===== config.mk =====
export PLATFORM = ihp-sg13g2
export DESIGN_NAME = mmio_port_bank
export DESIGN_NICKNAME = d
export VERILOG_FILES = /design/src/rtl/mmio_port_bank.sv
export SDC_FILE = /design/constraint.sdc
export NUM_CORES = 2
export LEC_CHECK = 0
export BUFFER_PORTS_ARGS = -buffer_cell sg13g2_buf_4
export CORE_MARGIN = 20
export CORE_UTILIZATION = 35
export CTS_CLUSTER_SIZE = 7
export DETAILED_ROUTE_END_ITERATION = 10
export GPL_TIMING_DRIVEN = 0
export PLACE_DENSITY_LB_ADDON = 0.2
export RECOVER_POWER = 100
export SLEW_MARGIN = 0
export SYNTH_ARGS = -nofsm -noshare
export SYNTH_HDL_FRONTEND = slang
export SYNTH_SLANG_ARGS = --single-unit

===== constraint.sdc =====
create_clock -name clock -period 62 [get_ports clock]
set_input_delay 6.2 -clock clock [delete_from_list [all_inputs] [get_ports clock]]
set_output_delay 6.2 -clock clock [all_outputs]
set_load 0.03 [all_outputs]

===== src/rtl/mmio_port_bank.sv =====
// mmio_port_bank: memory-mapped bank of synchronised input ports, byte-writable output ports
// and per-port change flags that raise a level interrupt.
module mmio_port_bank #(
  parameter int          NUM_PORTS          = 8,
  parameter logic [31:0] BASE_ADDRESS       = 32'hFFFFFFC0,
  parameter int          SYNC_STAGES        = 2,
  parameter logic [31:0] OUTPUT_RESET_VALUE = 32'h00000000
) (
  input  logic                       clock,
  input  logic                       reset,
  input  logic                       accessRequest,
  input  logic                       accessWrite,
  input  logic [31:0]                accessAddress,
  input  logic [31:0]                writeData,
  input  logic [3:0]                 byteEnable,
  output logic [31:0]                readData,
  output logic                       accessAcknowledge,
  output logic                       accessError,
  input  logic [NUM_PORTS-1:0][31:0] mmioInputs,
  output logic [NUM_PORTS-1:0][31:0] mmioOutputs,
  output logic                       interruptRequest
);
  localparam int IW = NUM_PORTS > 1 ? $clog2(NUM_PORTS) : 1;
  localparam int CW = $clog2(SYNC_STAGES + 2);
  logic [SYNC_STAGES-1:0][NUM_PORTS-1:0][31:0] syncChain;
  logic [NUM_PORTS-1:0][31:0] prevValue;
  logic [NUM_PORTS-1:0] changeFlags, interruptEnable, changed, clearMask;
  logic [CW-1:0] maskCount;
  logic [31:0] offset, portOffset, byteMask, maskedData, readValue;
  logic [IW-1:0] portIndex;
  logic isFlags, isEnable, isPort, valid, doWrite;
  always_comb begin
    offset = accessAddress - BASE_ADDRESS;
    portOffset = offset - 32'h20;
    portIndex = portOffset[IW+1:2];
    isFlags = offset == 32'h0;
    isEnable = offset == 32'h4;
    isPort = portOffset < 32'(4 * NUM_PORTS);
    valid = accessAddress[1:0] == 2'b00 && (isFlags || isEnable || isPort);
    doWrite = accessRequest && accessWrite && valid;
    byteMask = {{8{byteEnable[3]}}, {8{byteEnable[2]}}, {8{byteEnable[1]}}, {8{byteEnable[0]}}};
    maskedData = writeData & byteMask;
    clearMask = (doWrite && isFlags) ? maskedData[NUM_PORTS-1:0] : '0;
    readValue = isFlags ? 32'(changeFlags) : isEnable ? 32'(interruptEnable) : syncChain[SYNC_STAGES-1][portIndex];
    // changes are ignored until the chain has flushed the zeros it held during reset
    for (int i = 0; i < NUM_PORTS; i++)
      changed[i] = maskCount == '0 && syncChain[SYNC_STAGES-1][i] != prevValue[i];
  end
  always_ff @(posedge clock or posedge reset) begin
    if (reset) begin
      syncChain <= '0;
      prevValue <= '0;
      changeFlags <= '0;
      interruptEnable <= '0;
      maskCount <= CW'(SYNC_STAGES + 1);
      mmioOutputs <= {NUM_PORTS{OUTPUT_RESET_VALUE}};
      readData <= '0;
      accessAcknowledge <= 1'b0;
      accessError <= 1'b0;
      interruptRequest <= 1'b0;
    end else begin
      syncChain <= {syncChain[SYNC_STAGES-2:0], mmioInputs};
      prevValue <= syncChain[SYNC_STAGES-1];
      if (maskCount != '0) maskCount <= maskCount - CW'(1);
      changeFlags <= (changeFlags & ~clearMask) | changed;
      interruptRequest <= |(changeFlags & interruptEnable);
      if (doWrite && isEnable)
        interruptEnable <= (interruptEnable & ~byteMask[NUM_PORTS-1:0]) | maskedData[NUM_PORTS-1:0];
      for (int i = 0; i < NUM_PORTS; i++)
        if (doWrite && isPort && portIndex == IW'(i))
          mmioOutputs[i] <= (mmioOutputs[i] & ~byteMask) | maskedData;
      accessAcknowledge <= accessRequest;
      accessError <= accessRequest && !valid;
      if (accessRequest) readData <= (valid && !accessWrite) ? readValue : '0;
    end
  end
endmodule


===== ihp-sg13g2_excerpts/config.mk =====
# From ihp-sg13g2/config.mk (excerpt)
# A value set with ?= is a default, which the design's own settings replace.
export DONT_USE_CELLS += \
sg13g2_lgcp_1 \
sg13g2_sighold \
sg13g2_slgcp_1 \
sg13g2_dfrbp_2
export IO_PLACER_V ?= Metal2
export IO_PLACER_H ?= Metal3
export CORE_MARGIN ?= 17.5
export PLACE_DENSITY ?= 0.65
export MIN_ROUTING_LAYER    ?= Metal2
export MAX_ROUTING_LAYER    ?= Metal5

===== ihp-sg13g2_excerpts/tech.lef =====
# From ihp-sg13g2/lef/sg13g2_tech.lef (excerpt)
LAYER Metal1
  TYPE ROUTING ;
  DIRECTION HORIZONTAL ;
  PITCH 0.42 ;
  WIDTH 0.16 ;
END Metal1
LAYER Metal2
  TYPE ROUTING ;
  DIRECTION VERTICAL ;
  PITCH 0.48 ;
  WIDTH 0.20 ;
END Metal2
LAYER Metal3
  TYPE ROUTING ;
  DIRECTION HORIZONTAL ;
  PITCH 0.42 ;
  WIDTH 0.20 ;
END Metal3
LAYER Metal4
  TYPE ROUTING ;
  DIRECTION VERTICAL ;
  PITCH 0.48 ;
  WIDTH 0.20 ;
END Metal4
LAYER Metal5
  TYPE ROUTING ;
  DIRECTION HORIZONTAL ;
  PITCH 0.42 ;
  WIDTH 0.20 ;
END Metal5
# From ihp-sg13g2/lef/sg13g2_stdcell.lef (excerpt)
SITE CoreSite
  CLASS CORE ;
  SIZE 0.48 BY 3.78 ;
END CoreSite

===== ihp-sg13g2_excerpts/setRC.tcl =====
# From ihp-sg13g2/setRC.tcl (excerpt)
# Resistance in kohm and capacitance in pF, per um of wire. Final timing uses extracted values instead.
set_layer_rc -layer Metal2 -resistance 2.53519E-03 -capacitance 1.69121E-04
set_layer_rc -layer Metal3 -resistance 1.54329E-03 -capacitance 1.82832E-04
set_layer_rc -layer Metal4 -resistance 6.31424E-04 -capacitance 1.66454E-04
set_layer_rc -layer Metal5 -resistance 6.84051E-04 -capacitance 8.57431E-05
set_wire_rc -signal -resistance 2.07259E-03 -capacitance 1.73072E-04
set_wire_rc -clock -resistance 2.48603E-03 -capacitance 1.44812E-04

===== ihp-sg13g2_excerpts/cells.lib =====
/* Excerpt of the cell library that the flow read, with its values unchanged. Cells: for some kinds
   of gate, the type with the most total area after synthesis. Some cells of the worst setup path
   after synthesis are included. Delay tables are given for some arcs of that path, cut to the rows
   and columns near its slews and loads. Where several tables fit an arc's edges, the slowest sets
   its delay; tables that set no delay on this path are left out. Further tables are examples, with
   their first few index points only. Everything else is left out. */
/* ihp-sg13g2/lib/sg13g2_stdcell_typ_1p20V_25C.lib */
library (sg13g2_stdcell_typ_1p20V_25C) {
  delay_model : table_lookup;
  capacitive_load_unit (1,pf);
  leakage_power_unit : "1pW";
  time_unit : "1ns";
  voltage_unit : "1V";
  nom_temperature : 25;
  nom_voltage : 1.2;
  operating_conditions (sg13g2_stdcell_typ_1p20V_25C) {
    process : 1;
    temperature : 25;
    voltage : 1.2;
  }
  power_lut_template (POWER_7x7ds1) {
    variable_1 : input_transition_time;
    variable_2 : total_output_net_capacitance;
  }
  lu_table_template (TIMING_DELAY_7x7ds1) {
    variable_1 : input_net_transition;
    variable_2 : total_output_net_capacitance;
  }
  power_lut_template (passive_POWER_7x1ds1) {
    variable_1 : input_transition_time;
  }
  cell (sg13g2_buf_8) {
    area : 23.5872;
    pin (X) {
      direction : "output";
      function : "A";
      timing () {
        related_pin : "A";
        timing_sense : positive_unate;
        timing_type : combinational;
        cell_rise (TIMING_DELAY_7x7ds1) {
          index_1 ("0.0966, 0.174");
          index_2 ("0.001, 0.1872");
          values ( \
            "0.0936785, 0.167695", \
            "0.118276, 0.194256" \
          );
        }
      }
    }
    pin (A) {
      direction : "input";
      capacitance : 0.00856578;
    }
  }
  cell (sg13g2_dfrbpq_1) {
    area : 48.9888;
    cell_leakage_power : 510.516;
    pin (Q) {
      direction : "output";
      function : "IQ";
    }
    pin (CLK) {
      direction : "input";
      capacitance : 0.00276968;
      internal_power () {
        rise_power (passive_POWER_7x1ds1) {
          index_1 ("0.0186, 0.0966");
          values ( \
            "0.0110468, 0.0106605" \
          );
        }
      }
    }
    pin (D) {
      direction : "input";
      capacitance : 0.00141962;
    }
    pin (RESET_B) {
      direction : "input";
      capacitance : 0.00508666;
    }
    ff (IQ,IQN) {
      clear : "RESET_B'";
      clocked_on : "CLK";
      next_state : "D";
    }
  }
  cell (sg13g2_mux2_1) {
    area : 18.144;
    cell_leakage_power : 246.339;
    pin (X) {
      direction : "output";
      function : "(!S*A0)+(S*A1)";
      timing () {
        related_pin : "S";
        timing_sense : negative_unate;
        timing_type : combinational;
        when : "(A0 * !A1)";
        cell_fall (TIMING_DELAY_7x7ds1) {
          index_1 ("0.0186, 0.0966");
          index_2 ("0.001, 0.0234");
          values ( \
            "0.138607, 0.204684", \
            "0.171992, 0.237997" \
          );
        }
      }
      internal_power () {
        related_pin : "S";
        rise_power (POWER_7x7ds1) {
          index_1 ("0.0186, 0.0966, 0.174");
          index_2 ("0.001, 0.0234, 0.039");
          values ( \
            "0.00907677, 0.00945737, 0.00948487", \
            "0.00898543, 0.00934673, 0.00940513", \
            "0.00895423, 0.00924473, 0.00930633" \
          );
        }
      }
    }
    pin (A0) {
      direction : "input";
      capacitance : 0.00278055;
    }
    pin (A1) {
      direction : "input";
      capacitance : 0.00288461;
    }
    pin (S) {
      direction : "input";
      capacitance : 0.00505031;
    }
  }
  cell (sg13g2_nand4_1) {
    area : 10.8864;
    pin (Y) {
      direction : "output";
      function : "!(A*B*C*D)";
      timing () {
        related_pin : "D";
        timing_sense : negative_unate;
        timing_type : combinational;
        cell_fall (TIMING_DELAY_7x7ds1) {
          index_1 ("0.0186, 0.0966");
          index_2 ("0.001, 0.0234");
          values ( \
            "0.0829563, 0.26089", \
            "0.108794, 0.289985" \
          );
        }
      }
    }
    pin (A) {
      direction : "input";
      capacitance : 0.00287103;
    }
    pin (B) {
      direction : "input";
      capacitance : 0.00301034;
    }
    pin (C) {
      direction : "input";
      capacitance : 0.00302907;
    }
    pin (D) {
      direction : "input";
      capacitance : 0.00299934;
    }
  }
  cell (sg13g2_nor3_2) {
    area : 16.3296;
    pin (Y) {
      direction : "output";
      function : "!(A+B+C)";
      timing () {
        related_pin : "C";
        timing_sense : negative_unate;
        timing_type : combinational;
        cell_rise (TIMING_DELAY_7x7ds1) {
          index_1 ("0.0186, 0.0966, 0.174");
          index_2 ("0.001, 0.0468");
          values ( \
            "0.0462979, 0.253526", \
            "0.0695274, 0.282839", \
            "0.0837911, 0.313448" \
          );
        }
      }
    }
    pin (A) {
      direction : "input";
      capacitance : 0.00575969;
    }
    pin (B) {
      direction : "input";
      capacitance : 0.0057518;
    }
    pin (C) {
      direction : "input";
      capacitance : 0.00557185;
    }
  }
  cell (sg13g2_nor4_1) {
    area : 10.8864;
    cell_leakage_power : 99.7618;
    pin (Y) {
      direction : "output";
      function : "!(A+B+C+D)";
    }
    pin (A) {
      direction : "input";
      capacitance : 0.00298675;
    }
    pin (B) {
      direction : "input";
      capacitance : 0.003003;
    }
    pin (C) {
      direction : "input";
      capacitance : 0.00297233;
    }
    pin (D) {
      direction : "input";
      capacitance : 0.00283259;
    }
  }
  cell (sg13g2_nor4_2) {
    area : 21.7728;
    pin (Y) {
      direction : "output";
      function : "!(A+B+C+D)";
      timing () {
        related_pin : "A";
        timing_sense : negative_unate;
        timing_type : combinational;
        cell_rise (TIMING_DELAY_7x7ds1) {
          index_1 ("0.0966, 0.174");
          index_2 ("0.001, 0.0468");
          values ( \
            "0.13666, 0.41212", \
            "0.153314, 0.431654" \
          );
        }
      }
    }
    pin (A) {
      direction : "input";
      capacitance : 0.00575888;
    }
    pin (B) {
      direction : "input";
      capacitance : 0.00571716;
    }
    pin (C) {
      direction : "input";
      capacitance : 0.00567206;
    }
    pin (D) {
      direction : "input";
      capacitance : 0.00553397;
    }
  }
  cell (sg13g2_xor2_1) {
    area : 14.5152;
    cell_leakage_power : 184.817;
    pin (X) {
      direction : "output";
      function : "(A^B)";
    }
    pin (A) {
      direction : "input";
      capacitance : 0.00574527;
    }
    pin (B) {
      direction : "input";
      capacitance : 0.00513561;
    }
  }
}

# Use of the excerpt's cells after synthesis
# synth_cell_usage
cell,count,area_um2
dfrbpq_1,1077,52760.9
mux2_1,266,4826.3
xor2_1,256,3715.9
nor4_1,66,718.5
nand4_1,30,326.6
buf_8,8,188.7
nor3_2,4,65.3
nor4_2,3,65.3
types not in the excerpt (24),442,5789.6
all cells,2152,68457.1

# Cell delays on the worst setup path before layout
# No wires, ideal clock.
# synth_path_start
path_type,input to register
input_arrival_ns,6.2000
# synth_path_arcs
cell,arc,edges,input_slew_ns,fanout,output_load_pF,arc_delay_ns
nand4_1,D to Y,rise to fall,0.0000,2,0.0116,0.1610
nor4_2,A to Y,fall to rise,0.1611,1,0.0087,0.1973
buf_8,A to X,rise to rise,0.1484,8,0.0229,0.1190
nand4_1,D to Y,rise to fall,0.0310,2,0.0108,0.1651
nor3_2,C to Y,fall to rise,0.1555,1,0.0087,0.1184
buf_8,A to X,rise to rise,0.1097,8,0.0408,0.1137
mux2_1,S to X,rise to fall,0.0374,1,0.0014,0.1479
# synth_capture
arrival_time_ns,7.2225
required_ns,61.8776
setup_slack_ns,54.6551

==> metrics.txt <==
status complete, but fails checks; failing checks max-fanout violations; area grow syn2layout 25.0%; MaxCap Viol Count 0; total negative setup slack 0 ns; WL Metal2 between 80000 and 90000 microns; die outline area about 230000 sq um; routed wire length approximately 160000 microns; number of gates resized after CTS 0; Mean Syn Cell Area about 32 sq um; fmax between 100 and 150 MHz; total setup buffers inserted after CTS 0; relative slew slack 0.766; # IOs 619; top cells by area, synth dfrbpq_1 (77%), mux2_1 (7.1%), xor2_1 (5.4%); Vias a little over 20000; Crit Path Class in2reg; post-route insts no fill around 3200; most common cell in the synthesized netlist dfrbpq_1; wire length per cell approximately 52 microns; CP Max Fanout 8; hold_buf cts 0; Top FF cell, synth dfrbpq_1; Detail Route Antenna Nets 0; critical path data required time a little over 60 ns; share of layout cells above drive strength 1 0.0816; vias in the first global route 23500; unrepaired setup endpoints after global routing no; Final Cell Area 85500 sq um; count of final hold-check violations 0; clock-pin slew on the worst setup and hold paths 0.02 ns; Synth top cells by count dfrbpq_1 (1077), mux2_1 (266), xor2_1 (256); post-detailed-route via-to-cell ratio approximately 6.5; worst-path cell chain buf_1, buf_1, buf_1, buf_1, buf_1, buf_1, buf_1, nand3_1, buf_1, mux2_1; fillers about 11000; critical path startpoint category input pin; # H-tree levels 5; Top cell by count, worst path buf_1; Die Span X between 400 and 500 microns; dpl cell area a little under 80000 sq um; Total Power between 1500 and 2000 uW; Metal4 wire length between 700 and 800 microns; Synth Register Bits 1077; global-route wire length before repair 224000 microns; Mapped Area about 68000 sq um; clk sinks between 1000 and 1500; Core ar. just under 200000 sq um; P_leak roughly 7.5 uW; post-synth top area share 0.771; Hold Crit Class reg2reg; Syn Nets roughly 2500; WL Metal3 ~81000 microns; largest net degree at the start of global routing 17; final setup fails 0; Unique masters post-synth 32; Crit path largest cell delay ~0.50 ns; Sequential cell area roughly 53000 sq um; n_taps 0; initial antenna violation count 14; largest area contributor in the netlist dfrbpq_1; Clock Latency Late Sink about 0.43 ns; max-fanout violation count 1; fin util 0.441; total CTS buffers ~200; Tcrit/Tclk final 0.138; drt first pass iters 4; # rows 116; DRT iter0 DRCs between 800 and 900; CP Capture Type flip-flop; HPWL Detailed between 100000 and 150000 microns; Yosys warnings 1; grt total ovfl 0; VDD IR max 0.000324 V; CTS tree done; initial core utilization 0.353; clk_skew between 0.04 and 0.05 ns; Root Driver buf_16; max-slew violations 0; nets approximately 3500; sequential-to-total area share from yosys stat 0.771; measured slew at the worst slew-check pin a little under 0.6 ns; Pwr per Cell Area a little over 20 nW/um^2; clock buffer depth 4; CP arrival roughly 8.9 ns; Tot GR Track Use 0.0897; gpl congestion 0.530; Synth Instances 2152; fin crit period 8.57 ns; IO buf count ~580; Cells after DPL approximately 3000; multi-input logic area approximately 14000 sq um; CP max stage cell buf_1; Die Y 482 microns; DRC viols 0
-- placed cells by master (no fill, tap or decap), types with 2 or more instances in the layout --
master and instances:
buf_16 209, xor2_1 256, nor3_2 2, dlygate4sd2_1 250, or2_1 2, o21ai_1 50
nor3_1 4, dfrbpq_1 1077, a221oi_1 7, buf_2 11, nor4_1 68, nand2_1 50
nor2b_1 32, mux2_1 266, a21oi_1 27, a22oi_1 5, inv_1 15, nand2b_1 10
buf_1 633, buf_4 33, a21o_1 8, and3_1 3, buf_8 2, and4_1 3
nand3_1 31, and2_1 7, nand3b_1 2, nand4_1 30, mux4_1 62, nor2_1 15
-- state kept, by name, indices dropped and copies added, names as in the netlist --
register / count
accessAcknowledge: 1
accessError: 1
changeFlags: 8
interruptEnable: 8
interruptRequest: 1
maskCount: 2
mmioOutputs: 256
prevValue: 256
readData: 32
syncChain: 512
-- critical path: cells and delay by family --
| family | cells | cell delay (ns) |
|---|---|---|
| buf+inv | 8 | 2.21 |
| mux | 1 | 0.19 |
| simple gates | 1 | 0.24 |
-- final timing paths --
| kind | from | end | slack (ns) | cells after the start |
|---|---|---|---|---|
| max | accessAddress[3] | mmioOutputs[223] | 53.43 | 10 |
| max reg2reg | syncChain[444] | changeFlags[5] | 60.49 | 5 |
| min in group asynchronous | reset | syncChain[488] | 6.75 | 4 |
| min | syncChain[148] | syncChain[404] | 0.19 | 0 |
| max in group asynchronous | reset | prevValue[29] | 54.20 | 8 |
| min reg2reg | syncChain[148] | syncChain[404] | 0.19 | 0 |
-- report_power, final --
part	switching, uW	total (uW)	internal, uW
clock network	221	717	490
logic	27.1	49.3	21.8
registers	10.1	958	948
-- logic make-up (layout without fill, tap and decap cells) --
logic type | Yosys count | after routing | share of synthesized area
AO/OA/AOI/OAI | 97 | 97 | 0.0140
XOR/XNOR | 256 | 256 | 0.0543
buffers and inverters | 133 | 1154 | 0.0191
flip-flops | 1077 | 1077 | 0.771
multiplexers | 328 | 328 | 0.105
other | 0 | 1 | 0
AND/OR/NAND/NOR | 261 | 261 | 0.0370
-- cell type report --
type,instances,share of cell area
antenna,1,0.0000636
inverter,14,0.000891
multi-input combinational,942,0.168
clock inverter,1,0.0000636
timing repair buffer,811,0.0925
sequential,1077,0.617
buffer,119,0.0112
clock buffer,209,0.111
-- routing by layer --
metal	vias up	part of all wire	global-route usage
Metal2	10100	0.50	0.201
Metal4	16	0.0048	0
Metal3	153	0.49	0.161
Metal5	-	0.0018	0.000438
Metal1	10500	-	-
-- metrics by stage --
stage          setup WS (ns)  hold slack (ns)
2_1_floorplan          37.57            0.184
3_3_place_gp           30.99            0.187
3_5_place_dp           53.13            0.184
4_1_cts                53.64            0.185
5_1_grt                53.25            0.145
6_report               53.43            0.186
No activity file was read; power rests on OpenSTA's default activity.
